## src/rtl/x1_multiplier.sv

```systemverilog
// rtl/x1_multiplier.sv - multiplier X1 stage: 5:2 carry-save reduction into the X1X2 FIFO
//
// Ports:
//   clk             core clock, rising edge
//   reset_n         asynchronous active-low reset
//   RES_RX0         X0 head partial sums {v4,v3,v2,v1,v0}, 64 bits each
//   SELECT_MSB_RX0  X0 head: upper half of product wanted
//   SIGNED_RES_RX0  X0 head: sign-correction flag
//   X0X1_EMPTY_SX0  X0 FIFO empty
//   X0X1_POP_SX1    pop X0 FIFO (combinational)
//   X1X2_POP_SX2    X2 pops the X1X2 head
//   RES_RX1         X1X2 head {c1 carry [127:64], c0 sum [63:0]}
//   SELECT_MSB_RX1  X1X2 head flag
//   SIGNED_RES_RX1  X1X2 head flag
//   X1X2_EMPTY_SX1  X1X2 FIFO empty
module x1_multiplier #(
  parameter int DEPTH = 2
) (
  input  logic         clk,
  input  logic         reset_n,
  input  logic [319:0] RES_RX0,
  input  logic         SELECT_MSB_RX0,
  input  logic         SIGNED_RES_RX0,
  input  logic         X0X1_EMPTY_SX0,
  output logic         X0X1_POP_SX1,
  input  logic         X1X2_POP_SX2,
  output logic [127:0] RES_RX1,
  output logic         SELECT_MSB_RX1,
  output logic         SIGNED_RES_RX1,
  output logic         X1X2_EMPTY_SX1
);

  localparam int PW = (DEPTH > 1) ? $clog2(DEPTH) : 1;
  localparam int CW = $clog2(DEPTH + 1);

  // 3:2 compressor; returns {carry, sum}. Carry is shifted left one place
  // and the bit leaving position 63 is dropped (mod 2^64 arithmetic).
  function automatic logic [127:0] csa(input logic [63:0] a,
                                       input logic [63:0] b,
                                       input logic [63:0] c);
    logic [63:0] maj;
    maj = (a & b) | (a & c) | (b & c);
    return {maj[62:0], 1'b0, a ^ b ^ c};
  endfunction

  function automatic logic [PW-1:0] next_ptr(input logic [PW-1:0] p);
    return (p == PW'(DEPTH - 1)) ? '0 : p + PW'(1);
  endfunction

  logic [127:0] stage_a;
  logic [127:0] stage_b;
  logic [127:0] stage_c;

  assign stage_a = csa(RES_RX0[63:0],    RES_RX0[127:64],  RES_RX0[191:128]);
  assign stage_b = csa(stage_a[63:0],    stage_a[127:64],  RES_RX0[255:192]);
  assign stage_c = csa(stage_b[63:0],    stage_b[127:64],  RES_RX0[319:256]);

  logic [129:0]  mem [DEPTH];
  logic [PW-1:0] wr_ptr;
  logic [PW-1:0] rd_ptr;
  logic [CW-1:0] count;

  logic full;
  logic empty;
  logic push;
  logic pop;

  assign full  = (count == CW'(DEPTH));
  assign empty = (count == '0);

  // A full FIFO blocks the push even when X2 frees a slot this cycle, so the
  // pop request never depends combinationally on X1X2_POP_SX2.
  assign push = ~(full | X0X1_EMPTY_SX0);
  assign pop  = X1X2_POP_SX2 & ~empty;

  assign X0X1_POP_SX1 = push;

  always_ff @(posedge clk or negedge reset_n) begin
    if (!reset_n) begin
      wr_ptr <= '0;
      rd_ptr <= '0;
      count  <= '0;
      for (int i = 0; i < DEPTH; i++) begin
        mem[i] <= '0;
      end
    end else begin
      if (push) begin
        mem[wr_ptr] <= {SELECT_MSB_RX0, SIGNED_RES_RX0, stage_c};
        wr_ptr      <= next_ptr(wr_ptr);
      end
      if (pop) begin
        rd_ptr <= next_ptr(rd_ptr);
      end
      case ({push, pop})
        2'b10:   count <= count + CW'(1);
        2'b01:   count <= count - CW'(1);
        default: count <= count;
      endcase
    end
  end

  logic [129:0] head;
  assign head = mem[rd_ptr];

  assign RES_RX1        = head[127:0];
  assign SIGNED_RES_RX1 = head[128];
  assign SELECT_MSB_RX1 = head[129];
  assign X1X2_EMPTY_SX1 = empty;

endmodule
```

## config.mk

```make
export PLATFORM = asap7
export DESIGN_NAME = x1_multiplier
export DESIGN_NICKNAME = d
export VERILOG_FILES = /design/src/rtl/x1_multiplier.sv
export SDC_FILE = /design/constraint.sdc
export NUM_CORES = 1
export LEC_CHECK = 0
export ABC_CLOCK_PERIOD_IN_PS = 320
export BUFFER_PORTS_ARGS = -buffer_cell BUFx2_ASAP7_75t_R
export CORE_MARGIN = 1
export CORE_UTILIZATION = 45
export CORNER = TC
export CTS_CLUSTER_SIZE = 24
export DETAILED_ROUTE_END_ITERATION = 8
export PLACE_DENSITY = 0.83
export REMOVE_ABC_BUFFERS = 1
export SLEW_MARGIN = 20
export SYNTH_ARGS = -nofsm -noshare
export SYNTH_HDL_FRONTEND = slang
export SYNTH_SLANG_ARGS = --single-unit
```

## constraint.sdc

```tcl
# times in ps, capacitances in fF
create_clock -name clk -period 320 [get_ports clk]
set_clock_uncertainty 10 [all_clocks]
set_input_delay 32 -clock clk [delete_from_list [all_inputs] [get_ports clk]]
set_output_delay 32 -clock clk [all_outputs]
set_load 1 [all_outputs]
```

## asap7_excerpts/config.mk

```make
# Excerpt of asap7/config.mk
# A value set with ?= is a default, which the design's own settings replace.
export DONT_USE_CELLS          = *x1p*_ASAP7* *xp*_ASAP7*
export DONT_USE_CELLS          += SDF* ICG*
export MIN_ROUTING_LAYER       ?= M2
export MIN_CLK_ROUTING_LAYER   ?= M4
export MAX_ROUTING_LAYER       ?= M7
```

## asap7_excerpts/tech.lef

```lef
# Excerpt of asap7/lef/asap7_tech_1x_201209.lef
LAYER M2
  TYPE ROUTING ;
  DIRECTION HORIZONTAL ;
  WIDTH 0.018 ;
  PITCH 0.045 0.036 ;
END M2
LAYER M3
  TYPE ROUTING ;
  DIRECTION VERTICAL ;
  PITCH 0.036 ;
  WIDTH 0.018 ;
END M3
LAYER M4
  TYPE ROUTING ;
  DIRECTION HORIZONTAL ;
  PITCH 0.048 ;
  WIDTH 0.024 ;
END M4
LAYER M5
  TYPE ROUTING ;
  DIRECTION VERTICAL ;
  PITCH 0.048 ;
  WIDTH 0.024 ;
END M5
LAYER M6
  TYPE ROUTING ;
  DIRECTION HORIZONTAL ;
  PITCH 0.064 ;
  WIDTH 0.032 ;
END M6
LAYER M7
  TYPE ROUTING ;
  DIRECTION VERTICAL ;
  PITCH 0.064 ;
  WIDTH 0.032 ;
  TYPE ROUTING ;
  DIRECTION VERTICAL ;
END M7
# Excerpt of asap7/lef/asap7sc7p5t_28_R_1x_220121a.lef
SITE asap7sc7p5t
  CLASS CORE ;
  SIZE 0.054 BY 0.270 ;
END asap7sc7p5t
```

## asap7_excerpts/setRC.tcl

```tcl
# Excerpt of asap7/setRC.tcl
# kohm/um and fF/um, for estimates until the routed wires are extracted.
set_layer_rc -layer M2 -resistance 4.62311E-02 -capacitance 1.84542E-01
set_layer_rc -layer M3 -resistance 3.63251E-02 -capacitance 1.53955E-01
set_layer_rc -layer M4 -resistance 2.03083E-02 -capacitance 1.89434E-01
set_layer_rc -layer M5 -resistance 1.93005E-02 -capacitance 1.71593E-01
set_layer_rc -layer M6 -resistance 1.18619E-02 -capacitance 1.76146E-01
set_layer_rc -layer M7 -resistance 1.25311E-02 -capacitance 1.47030E-01
set_wire_rc -signal -resistance 3.23151E-02 -capacitance 1.73323E-01
set_wire_rc -clock -resistance 5.13971E-02 -capacitance 1.44549E-01
```

## asap7_excerpts/cells.lib

```liberty
/* Parts of the Liberty data used for synthesis and timing (excerpt, values as in the source). It
   holds, for a selection of cell families, the type with the most instances after synthesis of the
   first run. It also covers part of the worst setup path after layout of the first run. Some of
   that path's arcs have their delay table, with only the index points near the path's slews and
   loads. Of an arc's conditions, only those that set its delay on the path are kept. All files have
   the units and conditions of the first. Everything else is left out. */
/* asap7/lib/NLDM/asap7sc7p5t_INVBUF_RVT_TT_nldm_220122.lib.gz */
library (asap7sc7p5t_INVBUF_RVT_TT_nldm_211120) {
  delay_model : table_lookup;
  capacitive_load_unit (1,ff);
  leakage_power_unit : "1pW";
  time_unit : "1ps";
  voltage_unit : "1V";
  input_threshold_pct_fall : 50;
  input_threshold_pct_rise : 50;
  nom_temperature : 25;
  nom_voltage : 0.7;
  output_threshold_pct_fall : 50;
  output_threshold_pct_rise : 50;
  slew_lower_threshold_pct_fall : 10;
  slew_lower_threshold_pct_rise : 10;
  slew_upper_threshold_pct_fall : 90;
  slew_upper_threshold_pct_rise : 90;
  operating_conditions (PVT_0P7V_25C) {
    process : 1;
    temperature : 25;
    voltage : 0.7;
  }
  lu_table_template (delay_template_7x7_x1) {
    variable_1 : input_net_transition;
    variable_2 : total_output_net_capacitance;
  }
  cell (BUFx12f_ASAP7_75t_R) {
    area : 0.26244;
    pin (Y) {
      direction : output;
      function : "A";
      timing () {
        related_pin : "A";
        timing_sense : positive_unate;
        timing_type : combinational;
        cell_fall (delay_template_7x7_x1) {
          index_1 ("20, 40");
          index_2 ("5.76, 11.52, 23.04");
          values ( \
            "21.6225, 23.9807, 27.9103", \
            "27.5888, 30.0249, 34.0631" \
          );
        }
      }
    }
    pin (A) {
      direction : input;
      capacitance : 2.34288;
    }
  }
  cell (BUFx6f_ASAP7_75t_R) {
    area : 0.1458;
    pin (Y) {
      direction : output;
      function : "A";
      timing () {
        related_pin : "A";
        timing_sense : positive_unate;
        timing_type : combinational;
        cell_fall (delay_template_7x7_x1) {
          index_1 ("20, 40");
          index_2 ("5.76, 11.52, 23.04, 46.08");
          values ( \
            "23.4789, 27.2467, 33.9522, 46.7578", \
            "29.6023, 33.501, 40.2615, 53.0502" \
          );
        }
      }
    }
    pin (A) {
      direction : input;
      capacitance : 1.20287;
    }
  }
  cell (INVx1_ASAP7_75t_R) {
    area : 0.04374;
    leakage_power () {
      value : 51.1588;
    }
    pin (Y) {
      direction : output;
      function : "!A";
    }
    pin (A) {
      direction : input;
      capacitance : 0.619928;
    }
  }
}
/* asap7/lib/NLDM/asap7sc7p5t_OA_RVT_TT_nldm_211120.lib.gz */
library (asap7sc7p5t_OA_RVT_TT_nldm_211120) {
  lu_table_template (delay_template_7x7_x1) {
    variable_1 : input_net_transition;
    variable_2 : total_output_net_capacitance;
  }
  cell (OA21x2_ASAP7_75t_R) {
    area : 0.10206;
    leakage_power () {
      value : 177.822;
    }
    pin (Y) {
      direction : output;
      function : "(A1 * B) + (A2 * B)";
      timing () {
        related_pin : "B";
        timing_sense : positive_unate;
        timing_type : combinational;
        when : "(A1 * !A2)";
        cell_rise (delay_template_7x7_x1) {
          index_1 ("5, 10, 20");
          index_2 ("1.44, 2.88, 5.76");
          values ( \
            "21.7928, 25.4705, 31.8497", \
            "22.9436, 26.6196, 33.0126", \
            "25.2324, 28.9025, 35.2839" \
          );
        }
      }
    }
    pin (A1) {
      direction : input;
      capacitance : 0.554684;
    }
    pin (A2) {
      direction : input;
      capacitance : 0.584891;
    }
    pin (B) {
      direction : input;
      capacitance : 0.572654;
    }
  }
}
/* asap7/lib/NLDM/asap7sc7p5t_SEQ_RVT_TT_nldm_220123.lib */
library (asap7sc7p5t_SEQ_RVT_TT_nldm_220123) {
  lu_table_template (delay_template_7x7) {
    variable_1 : input_net_transition;
    variable_2 : total_output_net_capacitance;
  }
  cell (DFFASRHQNx1_ASAP7_75t_R) {
    area : 0.37908;
    leakage_power () {
      value : 288.555;
    }
    pin (QN) {
      direction : output;
      function : "IQN";
      timing () {
        related_pin : "CLK";
        timing_sense : non_unate;
        timing_type : rising_edge;
        cell_fall (delay_template_7x7) {
          index_1 ("5, 10, 20");
          index_2 ("0.72, 1.44");
          values ( \
            "52.3163, 58.133", \
            "54.0278, 59.8579", \
            "57.3852, 63.2169" \
          );
        }
      }
    }
    pin (CLK) {
      direction : input;
      capacitance : 0.462899;
    }
    pin (D) {
      direction : input;
      capacitance : 0.561679;
    }
    pin (RESETN) {
      direction : input;
      capacitance : 0.73979;
    }
    pin (SETN) {
      direction : input;
      capacitance : 1.07945;
    }
    ff (IQN,IQNN) {
      clear : "!SETN";
      clocked_on : "CLK";
      next_state : "!D";
      preset : "!RESETN";
    }
  }
}
/* asap7/lib/NLDM/asap7sc7p5t_SIMPLE_RVT_TT_nldm_211120.lib.gz */
library (asap7sc7p5t_SIMPLE_RVT_TT_nldm_211120) {
  lu_table_template (delay_template_7x7_x1) {
    variable_1 : input_net_transition;
    variable_2 : total_output_net_capacitance;
  }
  cell (FAx1_ASAP7_75t_R) {
    area : 0.20412;
    leakage_power () {
      value : 212.189;
    }
    pin (CON) {
      direction : output;
      function : "(!A * !B) + (!A * !CI) + (!B * !CI)";
    }
    pin (SN) {
      direction : output;
      function : "(A * B * !CI) + (A * !B * CI) + (!A * B * CI) + (!A * !B * !CI)";
    }
    pin (A) {
      direction : input;
      capacitance : 1.82696;
    }
    pin (B) {
      direction : input;
      capacitance : 1.99671;
    }
    pin (CI) {
      direction : input;
      capacitance : 1.49446;
    }
  }
  cell (NAND2x1_ASAP7_75t_R) {
    area : 0.08748;
    leakage_power () {
      value : 91.2355;
    }
    pin (Y) {
      direction : output;
      function : "(!A) + (!B)";
      timing () {
        related_pin : "A";
        timing_sense : negative_unate;
        timing_type : combinational;
        cell_rise (delay_template_7x7_x1) {
          index_1 ("5, 10, 20");
          index_2 ("0.72, 1.44, 2.88");
          values ( \
            "10.3771, 13.3413, 19.1228", \
            "12.0925, 15.154, 20.9162", \
            "15.7507, 18.7545, 24.5881" \
          );
        }
      }
    }
    pin (A) {
      direction : input;
      capacitance : 0.990183;
    }
    pin (B) {
      direction : input;
      capacitance : 0.990331;
    }
  }
}
```

# == Word level (Yosys, flattened, before mapping) ==
# Cells that the tools add are included.
# classes
eq_ne,3
magnitude_cmp,3
n_mux,9
n_bitwise,27
addsub,4
reduce_logical,3
# op_table
operator,count
$and 63x63->63,9
$mux 130,4
$xor 64x64->64,6
$or 63x63->63,6
$bwmux 260,1
$demux 130 s1,1
$eq 2x2->1 const B,2
$ge 2x2->1 const B,2
$not 1->2,2
$pmux 2 s2,1
$add 1x1->1 const B,2
$add 2x1->2 const B,1
$eq 2x1->1 const B,1
$logic_not 2->1,1
$lt 2x1->1 const B,1
$mux 1,2
$not 1->1,2
$reduce_bool 2->1,1
$sub 2x1->2 const B,1
$and 1x1->1,1
$logic_and 1x1->1,1
$or 1x1->1,1
# word_totals
output_inout_bits,132
word_cells,54
in_bits,326
regBits,264

# == Depth between registers and ports, before layout ==
# Gate-level depths: netlist of the first run.
# depth
word_depth,10
depth_mapped,7
mapped_depth_nobuf,7

# == Worst setup path before layout of the first run ==
# Ideal clock, no wire load.
# synth_path
path_type,input to register
startpoint,input RES_RX0[97]
endpoint,register mem[163] in the netlist's numbering
setup_ps,25.8
required_ps,284.2
t_arrival_ps,283.8
n_path_buf,0
stages,7
setup_slack_ps,0.4
cell_sequence,INVx1 -> FAx1 -> INVx1 -> FAx1 -> FAx1 -> AND2x2 -> AOI21x1
# synth_between
elab_chain_len,7
# synth_rtl
element,line_no,rtl
from (decl),21,"input logic [319:0] RES_RX0,"
$xor 64x64->64 (6 in series),43,"return {maj[62:0], 1'b0, a ^ b ^ c};"
$bwmux 260,88,"mem[wr_ptr] <= {SELECT_MSB_RX0, SIGNED_RES_RX0, stage_c};"
"to (signal, indexed assignment)",88,
to (decl),58,logic [129:0] mem [DEPTH];
# Every way passes these cells.
# A chain may end at the register's enable or synchronous reset.

# == Worst setup path in the final report of the first run ==
# layout_path
startpoint,register rd_ptr
endpoint,output RES_RX1[88]
# layout_between
elab_chain_len,4
# layout_rtl
element,line_no,rtl
from (decl),60,logic [PW-1:0] rd_ptr;
from (signal assigned),92,rd_ptr <= next_ptr(rd_ptr);
$not 1->2 (not written as such),103,assign head = mem[rd_ptr];
$mux 130 (not written as such) (3 in series),103,
to (decl),27,"output logic [127:0] RES_RX1,"
# Every way passes these cells. The select of a mux whose other input is x is not followed.

# == The excerpt's cells in the synthesized netlist of the first run ==
# synth_cells_by_type
lib_cell,count,total_area_um2
INVx1,377,16.490
DFFASRHQNx1,262,99.319
OA21x2,257,26.229
NAND2x1,256,22.395
FAx1,187,38.170
BUFx12f,6,1.575
BUFx6f,1,0.146
types not in the excerpt (16),372,36.654
all cells,1718,240.978

# == Slew, load and delay along the final worst setup path of the first run ==
# Extracted parasitics: loads include the wires, and delays are computed at the effective capacitance, not at the whole load.
# layout_launch
path_type,register to output
launch_clock_arrival_ps,86.9
# layout_path_arcs
lib_cell,pins,edge_in_out,wire_delay_in_ps,input_slew_ps,fanout,load_cap_fF,arc_delay_ps,out_arrival_ps
DFFASRHQNx1,CLK->QN,rise->fall,0.0,16.3,1,1.23,60.2,147.1
BUFx6f,A->Y,fall->fall,0.1,25.6,6,14.15,29.5,176.7
BUFx12f,A->Y,fall->fall,0.3,22.9,7,16.81,23.5,200.5
BUFx12f,A->Y,fall->fall,8.8,32.2,10,12.05,27.2,236.5
NAND2x1,A->Y,fall->rise,1.7,14.7,1,0.65,13.5,251.7
OA21x2,B->Y,rise->rise,0.0,16.8,1,1.17,23.8,275.5
BUFx2,A->Y,rise->rise,0.1,11.0,1,1.17,18.6,294.3
# layout_path_end
t_arrival_ps,294.4
required_ps,278.0
setup_slack_ps,-16.4

==> metrics.txt, run 1 <==
outcome complete, but fails checks; failing checks negative setup slack; area of the core 530 um2; IO Count 458; fin nets 3058; detail-routed via count per cell 6.48; Logic pwr share 56.3%; post-detailed-route wirelength per cell 2.12 um; crit path kind register to output port; diodes inserted 0; width of the die 25.1 um; worst hold-check path type input port to async pin; global-route wire length before repair 9130 um; sequential cell area fraction in the yosys report 41.2%; Antenna Nets Post-Route 0; number of buffers created by CTS 16; die outline area 632 um2; number of placement rows 85; Max-Slew Margin vs Limit 31.8%; Max Freq 2970 MHz; root buf cell BUFx8_ASAP7_75t_R; number of DRC violations after detailed routing 0; Post-synth top cells 377 x INVx1_ASAP7_75t_R, 262 x DFFASRHQNx1_ASAP7_75t_R, 257 x OA21x2_ASAP7_75t_R; fin worst setup slack -16.4 ps; power spent charging and discharging nets 0.00240 W; average cell area after synthesis 0.140 um2; part of the power in the clock network 11.8%; DPL Wire Length 4370 um; area growth from synthesis to layout 30.2%; number of global-route vias before repair 17700; initial cell density of the core 45.4%; Clock Pin Slew Worst Setup and Hold Paths 17 ps; drt first pass iters 4; maximum number of pins on one net before global-route repair 47; Critical Path AT 294 ps; number of max-slew violations in the final report 0; area of placed instances 290 um2; sum of routed wire length over all layers 5770 um; crit start category register; cell taking the most area after synthesis DFFASRHQNx1_ASAP7_75t_R; Total Power Consumption 0.00639 W; Tcrit/Tclk final 105%; total vias in the final route 17700; sequential group share of total power 32.0%; port bufs 456; slew at the pin closest to its max-slew limit 218 ps; critical path fanouts, max 10; switching power share of the total 37.5%; final critical path time including I/O delays and setup 336 ps; Final Hold Fails 0; drt first-iter violations 280; clock latency on the worst-skew pair 87 ps; Synth Warn # 1; setup repair after global routing missed its margin true; Worst VDD drop 6480 uV; Distinct cells, synth 23; total global-route track usage 11.0%; number of synthesized register bits 262; cell leakage power 218 nW; global placement routability congestion 0.599; Max Root-Sink Buffers 3; final instance area 314 um2; total number of H-tree levels 1; Synth Cell Area 241 um2; sinks on the clock net 262; final setup violating endpoints 123; internal power 0.00400 W; top flip-flop cell by instance count after synthesis DFFASRHQNx1_ASAP7_75t_R; max cap viols 0; CTS tree built; share of synthesized flip-flops with an asynchronous set or reset 100%; Synth Instances 1718; area fraction of the dominant cell type after synthesis 41.2%; ratio of total power to cell area 20400 nW/um2; most common cell in the netlist INVx1_ASAP7_75t_R; share of cells above drive strength 1 44.4%; y dimension of the die 25.1 um; grt ovf 0; Setup crit end kind output port; CP required 278 ps; ranking of synthesized cells by area DFFASRHQNx1_ASAP7_75t_R 41%, FAx1_ASAP7_75t_R 16%, OA21x2_ASAP7_75t_R 11%
stage by stage:
stage	util, %	instances	setup TNS [ps]	hold slack, ps	setup slack [ps]
6_report	59.2	2725	-1211	2.23	-16.4
4_1_cts	58.7	2722	-1405	0.824	-15.4
5_1_grt	59.2	2725	-2647	2.29	-26.3
2_1_floorplan	-	1893	-154920	0.837	-746
3_5_place_dp	54.7	2597	-3962	33.9	-60.4
3_3_place_gp	54.7	2597	-3387	34.8	-57.8
placed cells by master (no fill, tap or decap), types with 119 or more instances in the layout:
cell	Yosys	layout
BUFx2_ASAP7_75t_R	44	463
INVx1_ASAP7_75t_R	377	377
DFFASRHQNx1_ASAP7_75t_R	262	262
TIEHIx1_ASAP7_75t_R	1	262
OA21x2_ASAP7_75t_R	257	257
NAND2x1_ASAP7_75t_R	256	190
FAx1_ASAP7_75t_R	187	187
AND2x2_ASAP7_75t_R	132	132
AOI21x1_ASAP7_75t_R	125	125
BUFx3_ASAP7_75t_R	30	119
sequential cells by signal, indices dropped and copies added, names as in the netlist:
register and flops:
count 2, wr_ptr 1, mem 258, rd_ptr 1
layout make-up:
cell class,instances,area [um2]
Clock buffer,23,6.05
Clock inverter,5,0.496
Fill cell,2355,217
Inverter,379,16.6
Multi-Input combinational cell,989,121
Sequential cell,262,99.3
Tap cell,170,4.96
Tie cell,263,11.5
Timing Repair Buffer,634,54.2
logic make-up (layout without fill, tap and decap cells):
family	after synthesis	after routing	synth area share, %
buf+inv	465	1041	10.3
simple gates	394	394	14.3
fa+ha+maj	187	187	15.8
compound gates	398	398	17.7
xor+xnor	10	10	0.666
flops	262	262	41.2
other cells	2	263	0.0363
per-layer routing:
| layer | vias up | GRT usage, % | wire [um] |
|---|---|---|---|
| M7 | - | 0 | 0 |
| M6 | 0 | 0 | 0 |
| M5 | 0 | 3.12 | 273 |
| M4 | 287 | 3.21 | 758 |
| M3 | 1462 | 22.9 | 2900 |
| M2 | 9788 | 24.7 | 1840 |
| M1 | 6123 | - | - |
critical path: stages (launching register included):
cell and delay, ps:
DFFASRHQNx1_ASAP7_75t_R 60, BUFx6f_ASAP7_75t_R 29, BUFx12f_ASAP7_75t_R 23, BUFx12f_ASAP7_75t_R 27
NAND2x1_ASAP7_75t_R 14, OA21x2_ASAP7_75t_R 24, BUFx2_ASAP7_75t_R 19
power by group through the flow:
stage	registers, W	clock network (W)	logic, W
6_report	0.00204	0.000752	0.00359
5_1_grt	0.00207	0.000781	0.00376
4_1_cts	0.00203	0.000754	0.00353
3_5_place_dp	0.00203	0	0.00313
3_3_place_gp	0.00202	0	0.00308
2_1_floorplan	0.00203	0	0.00202
path summary, 6_finish.rpt:
| check | start | endpoint | slack, ps | cells past startpoint |
|---|---|---|---|---|
| worst max-delay path | rd_ptr | RES_RX1[88] | -16 | 6 |
| worst min-delay path | reset_n | mem[58] | 2 | 4 |
| worst max register to register | wr_ptr | mem[18] | 27 | 6 |
| worst min register to register | mem[170] | mem[170] | 48 | 1 |
| max in group asynchronous | reset_n | mem[87] | 209 | 4 |
| min in group clk | RES_RX0[258] | mem[2] | 4 | 5 |
repair_timing:
action,in CTS,in global routing
resized for setup,174,44
setup buffers,4,0
endpoints found under the hold margin,294,0
hold buffers,78,0
pin swaps,34,28
endpoints found under the setup margin,120,129
gates cloned,15,3
Power figures use the tool's default switching activity.
==> run 2: changes to the inputs <==
- CELL_PAD_IN_SITES_DETAIL_PLACEMENT: not set -> 1
- CELL_PAD_IN_SITES_GLOBAL_PLACEMENT: not set -> 1
- CORE_UTILIZATION: 45 -> 39
- PLACE_DENSITY: 0.83 -> 0.88
==> metrics.txt, run 2 (synthesis gave the netlist of run 1 again) <==
worst setup timing slack at the placement stage -76.1 ps; DPL Wire Length 4910 um; Critical Path AT 309 ps; Antenna Nets Post-Route 0; Max Root-Sink Buffers 3; total vias in the final route 17600; cell leakage power 209 nW; RR Startpoint wr_ptr; hold path startpoint RES_RX0[286]; number of flip-flops under the largest register name 258; Max Freq 2850 MHz; FF-to-FF setup slack -11 ps; M3 WL 3330 um; outcome complete, but fails checks; fin worst setup slack -30.6 ps; number of placement rows 91; commonest non-fill, non-tap cells in the layout 512 x BUFx2_ASAP7_75t_R, 377 x INVx1_ASAP7_75t_R, 262 x DFFASRHQNx1_ASAP7_75t_R, 262 x TIEHIx1_ASAP7_75t_R, 257 x OA21x2_ASAP7_75t_R; register ranked first by flip-flop count mem; ratio of total power to cell area 19800 nW/um2; Worst VDD drop 5550 uV; register cell area after layout 99.3 um2; drt first-iter violations 324; most common cell after layout, fill and taps aside BUFx2_ASAP7_75t_R; maximum number of pins on one net before global-route repair 71; sinks on the clock net 262; logic depth of the worst register-to-register path 4; detail-routed via count per cell 6.44; Final Hold Fails 0; Max-Slew Margin vs Limit 41.4%; area of combinational cells with multiple inputs 119 um2; drt first pass iters 4; total global-route track usage 10.6%; global placement routability congestion 0.570; CP required 278 ps; final setup violating endpoints 153; y dimension of the die 26.9 um; Setup crit end kind output port; grt ovf 0; sink of the worst hold path mem[30]; WL M4 693 um; final critical path time including I/O delays and setup 351 ps; Worst R2R End mem[213]; fin nets 3049; max cap viols 0; Sum Neg Setup Slack -2514 ps; crit start category register; count of fill cells added during filler insertion 4132; share of cells above drive strength 1 43.0%; crit path kind register to output port; registers with the most flip-flops mem: 258 flops, count: 2 flops; worst hold-check path type input port to register; total number of H-tree levels 1; slew at the pin closest to its max-slew limit 187 ps; number of buffers created by CTS 16; failing checks negative setup slack; root buf cell BUFx8_ASAP7_75t_R; sum of routed wire length over all layers 6380 um; worst hold path stage count 5; CTS tree built; Tcrit/Tclk final 110%; area of the core 609 um2; number of DRC violations after detailed routing 0; diodes inserted 0; initial cell density of the core 39.6%; number of max-slew violations in the final report 0; length of routed wiring on M2 2060 um; setup repair after global routing missed its margin true; IO Count 458; Clock Pin Slew Worst Setup and Hold Paths 22 ps; clock latency on the worst-skew pair 87 ps; area growth from synthesis to layout 28.1%; critical path fanouts, max 28; global-route wire length before repair 9980 um; port bufs 456; width of the die 26.9 um; post-detailed-route wirelength per cell 2.34 um; number of global-route vias before repair 18700; die outline area 721 um2
[run 2: cell count changes in the layout (fill, tap and decap cells not counted), sizes merged]
cell,change
BUF,-10
INV,-1
[run 2: area by class of cell]
| cell class | instances | area share [%] |
|---|---|---|
| clock buffer | 22 | 1.78 |
| clock inverter | 4 | 0.137 |
| inverter | 379 | 5.38 |
| multi-input combinational | 989 | 38.5 |
| sequential | 262 | 32.2 |
| tap | 182 | 1.72 |
| tie | 263 | 3.73 |
| timing repair buffer | 625 | 16.6 |
[run 2: stage by stage]
stage	std cells	hold slack, ps	utilization [%]	area [um2]	total power [W]
finish	2726	3.03	50.7	309	0.00613
global route	2726	1.63	50.7	309	0.00636
floorplan	1893	0.837	-	244	0.00405
global placement	2604	34.3	47.7	291	0.00510
detailed placement	2604	34.8	47.7	291	0.00517
CTS	2715	0.0288	50.0	305	0.00601
[run 2: power breakdown]
part | leakage [nW] | internal (W) | switching [W] | total, W
clock network | 9.00 | 0.000365 | 0.000347 | 0.000712
logic | 151 | 0.00172 | 0.00167 | 0.00339
registers | 49.4 | 0.00171 | 0.000318 | 0.00203
total | 209 | 0.00379 | 0.00233 | 0.00613
[run 2: worst max path at each step]
stage,start,to,slack (ps),depth (start not counted)
CTS,rd_ptr,RES_RX1[55],-22,5
floorplan,rd_ptr,RES_RX1[0],-746,1
global placement,RES_RX0[10],mem[140],-73,9
detailed placement,RES_RX0[97],mem[163],-76,8
global route,rd_ptr,RES_RX1[84],-40,5
finish,rd_ptr,RES_RX1[84],-31,5
[run 2: metal layers]
metal / GRT usage [%] / vias up / part of all wire, %
M1: - / 6101 / -
M2: 22.3 / 10000 / 32
M3: 22.9 / 1142 / 52
M4: 3.50 / 278 / 11
M5: 2.91 / 2 / 4.7
M6: 0 / 2 / 0
M7: 0 / - / 0
[run 2: timing repair]
item,CTS,global route
pin swaps,10,16
endpoints found under the setup margin,128,129
endpoints found under the hold margin,349,1
setup buffers,2,4
hold buffers,79,1
gates resized for setup,37,63
gates cloned,4,4
[run 2: worst max-delay path, cell delays in order (launching register included)]
cell and delay, ps:
DFFASRHQNx1_ASAP7_75t_R 70, BUFx6f_ASAP7_75t_R 30, BUFx16f_ASAP7_75t_R 36, NAND2x1_ASAP7_75t_R 21
OA21x2_ASAP7_75t_R 24, BUFx2_ASAP7_75t_R 19
